`src/rtl/wptr_gray_gen.sv`:
```
// Write-side pointer generator for an async FIFO.
// Holds the binary write pointer, publishes a registered Gray pointer to the
// read domain, synchronises the read Gray pointer, and derives full,
// overflow and a pessimistic fill level. Entirely in the write clock domain.
module wptr_gray_gen #(
  parameter int unsigned ADDR_W = 5
) (
  input  logic                clk,
  input  logic                rst,
  input  logic                winc,
  input  logic [ADDR_W:0]     rgray_ip,
  output logic [ADDR_W-1:0]   waddr,
  output logic [ADDR_W:0]     wgray_op,
  output logic                wfull,
  output logic                wovf,
  output logic [ADDR_W:0]     wlevel
);

  localparam int unsigned PTR_W = ADDR_W + 1;

  logic [PTR_W-1:0] wbin_q,  wbin_d;
  logic [PTR_W-1:0] wgray_q, wgray_d;
  logic [PTR_W-1:0] rq1_q,   rq1_d;
  logic [PTR_W-1:0] rq2_q,   rq2_d;
  logic             wfull_q, wfull_d;
  logic             wovf_q,  wovf_d;

  logic             wpush;
  logic [PTR_W-1:0] full_ptr;
  logic [PTR_W-1:0] rbin_sync;

  // Next-state: pointer advance, Gray encode, full/overflow, sync pipeline
  always_comb begin
    wpush    = winc & ~wfull_q;
    wbin_d   = wbin_q + PTR_W'(wpush);
    wgray_d  = (wbin_d >> 1) ^ wbin_d;
    // Full when the write pointer is exactly one lap ahead of the read pointer:
    // in Gray code that is the read pointer with its two top bits inverted.
    full_ptr = {~rq2_q[PTR_W-1:PTR_W-2], rq2_q[PTR_W-3:0]};
    wfull_d  = (wgray_d == full_ptr);
    wovf_d   = winc & wfull_q;
    rq1_d    = rgray_ip;
    rq2_d    = rq1_q;
  end

  // State registers, cleared asynchronously by reset
  always_ff @(posedge clk or posedge rst) begin
    if (rst) begin
      wbin_q  <= '0;
      wgray_q <= '0;
      rq1_q   <= '0;
      rq2_q   <= '0;
      wfull_q <= 1'b0;
      wovf_q  <= 1'b0;
    end else begin
      wbin_q  <= wbin_d;
      wgray_q <= wgray_d;
      rq1_q   <= rq1_d;
      rq2_q   <= rq2_d;
      wfull_q <= wfull_d;
      wovf_q  <= wovf_d;
    end
  end

  // Decode the synchronised read pointer and form the write-side fill level
  always_comb begin
    rbin_sync = '0;
    for (int k = 0; k < int'(PTR_W); k++) begin
      rbin_sync[k] = ^(rq2_q >> k);
    end
  end

  assign waddr    = wbin_q[ADDR_W-1:0];
  assign wgray_op = wgray_q;
  assign wfull    = wfull_q;
  assign wovf     = wovf_q;
  assign wlevel   = wbin_q - rbin_sync;

endmodule

```
`config.mk`:
```
export PLATFORM = asap7
export DESIGN_NAME = wptr_gray_gen
export DESIGN_NICKNAME = d
export VERILOG_FILES = /design/src/rtl/wptr_gray_gen.sv
export SDC_FILE = /design/constraint.sdc
export NUM_CORES = 1
export LEC_CHECK = 0
export ABC_AREA = 1
export BUFFER_PORTS_ARGS = -buffer_cell BUFx2_ASAP7_75t_R
export CAP_MARGIN = 15
export CORE_MARGIN = 2.5
export CORE_UTILIZATION = 45
export CORNER = TC
export CTS_BUF_LIST = BUFx8_ASAP7_75t_R BUFx16f_ASAP7_75t_R
export DETAILED_ROUTE_END_ITERATION = 8
export HOLD_SLACK_MARGIN = 2.0
export PLACE_DENSITY = 0.68
export SLEW_MARGIN = 30
export SYNTH_ARGS = -nofsm -noshare
export SYNTH_HDL_FRONTEND = slang
export SYNTH_SLANG_ARGS = --single-unit
```
`constraint.sdc`:
```
# times in ps, capacitances in fF
create_clock -name clk -period 380 [get_ports clk]
set_clock_uncertainty 5 [all_clocks]
set_input_delay 19 -clock clk [delete_from_list [all_inputs] [get_ports clk]]
set_output_delay 19 -clock clk [all_outputs]
set_load 1 [all_outputs]
```
==> results.sh <==
export IMPL_ys_seq_elements=25
export IMPL_gp_congestion=0.515
export IMPL_portBuffers=27
export IMPL_run_status="finished, violations left"
export IMPL_drv_slew=0
export IMPL_power_density_mw_per_mm2=14900
export IMPL_leakagePower_nw=18.5
export IMPL_grt_pass1_wl_um=621
export IMPL_routed_via_density=4.89
export IMPL_yosysSeqAreaShare=0.460
export IMPL_drive_gt1_frac=0.439
export IMPL_worst_r2r_endpoint="wfull"
export IMPL_syn_inst=138
export IMPL_fin_nets=239
export IMPL_wl_m3_um=200
export IMPL_root_buffer="BUFx8"
export IMPL_layout_commonest_cell="BUFx2"
export IMPL_max_cap_violations=0
export IMPL_multi_input_area_um2=9.75
export IMPL_n_antenna_cell=0
export IMPL_worstHoldEndpoint="rq1_q[5]"
export IMPL_maxUsedRoutingLayer="M5"
export IMPL_hp_start="rgray_ip[5]"
export IMPL_wl_m4_um=44
export IMPL_clk_transition_reported_paths_ps=17
export IMPL_setup_ws_ps=-10.9
export IMPL_r2r_setup_slack_ps=86
export IMPL_die_area_um2=138
export IMPL_drc_errors=0
export IMPL_clkLatencyLatePin_ps=46
export IMPL_crit_path_end_kind="primary output"
export IMPL_area_growth_pct=38.6
export IMPL_r2r_start="wbin_q[0]"
export IMPL_grt_pass1_vias=1369
export IMPL_ys_types=17
export IMPL_slew_headroom=0.779
export IMPL_clock_sink_count=25
export IMPL_cts_buffer_depth=2
export IMPL_fin_crit_ps=391
export IMPL_gr_usage_all_layers=0.0352
export IMPL_timing_final_crit_share=1.03
export IMPL_hold_viol=0
export IMPL_vdd_drop_max_v=0.00272
export IMPL_worstMarginPinSlew_ps=70.8
export IMPL_avgSynthCellArea_um2=0.149
export IMPL_regArea_um2=9.48
export IMPL_required_ps=356
export IMPL_final_setup_viol_count=2
export IMPL_place_inst=238
export IMPL_violations="setup timing"
export IMPL_via_count=1349
export IMPL_start_util=0.475
export IMPL_post_place_ws_ps=20.2
export IMPL_drtIter0Drc=25
export IMPL_cp_arrival_ps=367
export IMPL_die_x_um=11.8
export IMPL_grt_remaining_overflow=0
export IMPL_num_rows=24
export IMPL_start_kind="flip-flop"
export IMPL_cts_tree="built"
export IMPL_drt_pass1_iter_count=2
export IMPL_grt_max_degree=26
export IMPL_final_cell_mix="BUFx2, INVx1, DFFASRHQNx1, TIEHIx1, NOR2x1"
export IMPL_rsz0062_at_grt="yes"
export IMPL_htreeDepth=1
export IMPL_place_detailed_hpwl_um=295
export IMPL_yosys_warnings=1
export IMPL_n_fill_cell=245
export IMPL_critPathMaxFanout=4
export IMPL_fin_cells=276
export IMPL_ios=28
export IMPL_core_area_um2=43.4
export IMPL_finalWirelength_um=382
export IMPL_cts_buffers=3
export IMPL_min_path_type="input pin to flip-flop"
export IMPL_crit_type="flip-flop to primary output"
export IMPL_timing_fmax_mhz=2560
export IMPL_wl_per_cell_um=1.38
export IMPL_ff2ff_path_depth=8
export IMPL_wl_m2_um=126
export IMPL_die_h_um=11.8
export IMPL_postRouteAntennaNets=0
export IMPL_hold_depth=3
export IMPL_syn_area_um2=20.6
==> timing repair <==
action / 4_1_cts / 5_1_grt
hold endpoints to repair: 7 / 8
gates cloned: 0 / 0
endpoints found under the setup margin: 1 / 4
setup buffers: 10 / 4
gates resized for setup: 1 / 2
pin swaps: 11 / 10
hold buffers: 16 / 3
==> report_power, final <==
part	internal [W]	switching (W)	total [W]	leakage, nW
Combinational	0.000143	0.000119	0.000262	13.3
Clock	0.0000275	0.0000231	0.0000506	0.742
Sequential	0.0000976	0.0000140	0.000112	4.45
==> flip-flops by register name, indices dropped and copies added, names as in the netlist <==
name      flops
rq1_q         6
rq2_q         6
wbin_q        6
wgray_op      5
wfull         1
wovf          1
==> layout make-up <==
type / instances / area share
tap: 48 / 0.0490
inverter: 28 / 0.0439
sequential: 25 / 0.332
tie: 25 / 0.0383
clock inverter: 1 / 0.00153
timing repair buffer: 63 / 0.175
clock buffer: 3 / 0.0184
multi-input combinational: 83 / 0.342
==> synthesized netlist by cell type, drive strengths merged <==
| master | instances | area share |
|---|---|---|
| TIEHI | 1 | 0.0021 |
| XOR2 | 19 | 0.15 |
| NOR2 | 23 | 0.098 |
| INV | 28 | 0.061 |
| OAI21 | 7 | 0.040 |
| AND3 | 1 | 0.0042 |
| BUF | 1 | 0.0035 |
| AND2 | 8 | 0.034 |
| AO21 | 3 | 0.013 |
| DFFASRHQN | 25 | 0.46 |
| NAND3 | 1 | 0.0078 |
| XNOR2 | 7 | 0.054 |
| NAND2 | 7 | 0.030 |
| FA | 1 | 0.0099 |
| AOI21 | 6 | 0.034 |
==> critical path, stage by stage, from the launching register on <==
cell	delay [ps]
DFFASRHQNx1	64
XNOR2x2	49
XOR2x1	33
NOR2x1	21
OAI21x1	18
FAx1	27
INVx1	19
NAND2x1	13
AO21x1	21
XNOR2x2	35
BUFx3	18
==> how the worst max path moves through the flow <==
stage | start | to | slack, ps | cells past startpoint
floorplan | rq2_q[5] | wlevel[4] | 41 | 9
global placement | rq2_q[2] | wlevel[4] | 25 | 10
detailed placement | rq2_q[2] | wlevel[4] | 20 | 10
CTS | rq2_q[5] | wlevel[4] | -13 | 11
global route | rq2_q[2] | wlevel[4] | -25 | 11
finish | rq2_q[3] | wlevel[4] | -11 | 10
==> cells by family (layout without fill, tap and decap cells) <==
| group | after synthesis | count (layout) | synth area share |
|---|---|---|---|
| simple gates | 40 | 40 | 0.173 |
| other cells | 1 | 25 | 0.00212 |
| flops | 25 | 25 | 0.460 |
| fa+ha+maj | 1 | 1 | 0.00991 |
| compound gates | 16 | 16 | 0.0863 |
| buf+inv | 29 | 95 | 0.0644 |
| xor+xnor | 26 | 26 | 0.204 |
==> routing by layer <==
metal / up-vias / global-route usage
M7: - / 0
M6: 0 / 0
M5: 0 / 0.0101
M4: 14 / 0.0230
M3: 51 / 0.0769
M2: 732 / 0.0607
M1: 552 / -
==> stage by stage <==
stage               power (W)  cell area, um2  hold WS, ps  setup TNS (ps)   util
detailed placement   0.000364            25.1         19.5               0  0.579
global route         0.000446            28.5         2.14           -48.8  0.658
finish               0.000425            28.5         2.81           -12.1  0.658
floorplan            0.000304            21.7         3.62               0      -
global placement     0.000361            25.1         19.4               0  0.579
CTS                  0.000424            27.7         2.20           -12.7  0.639
(Power assumes the default switching activity.)
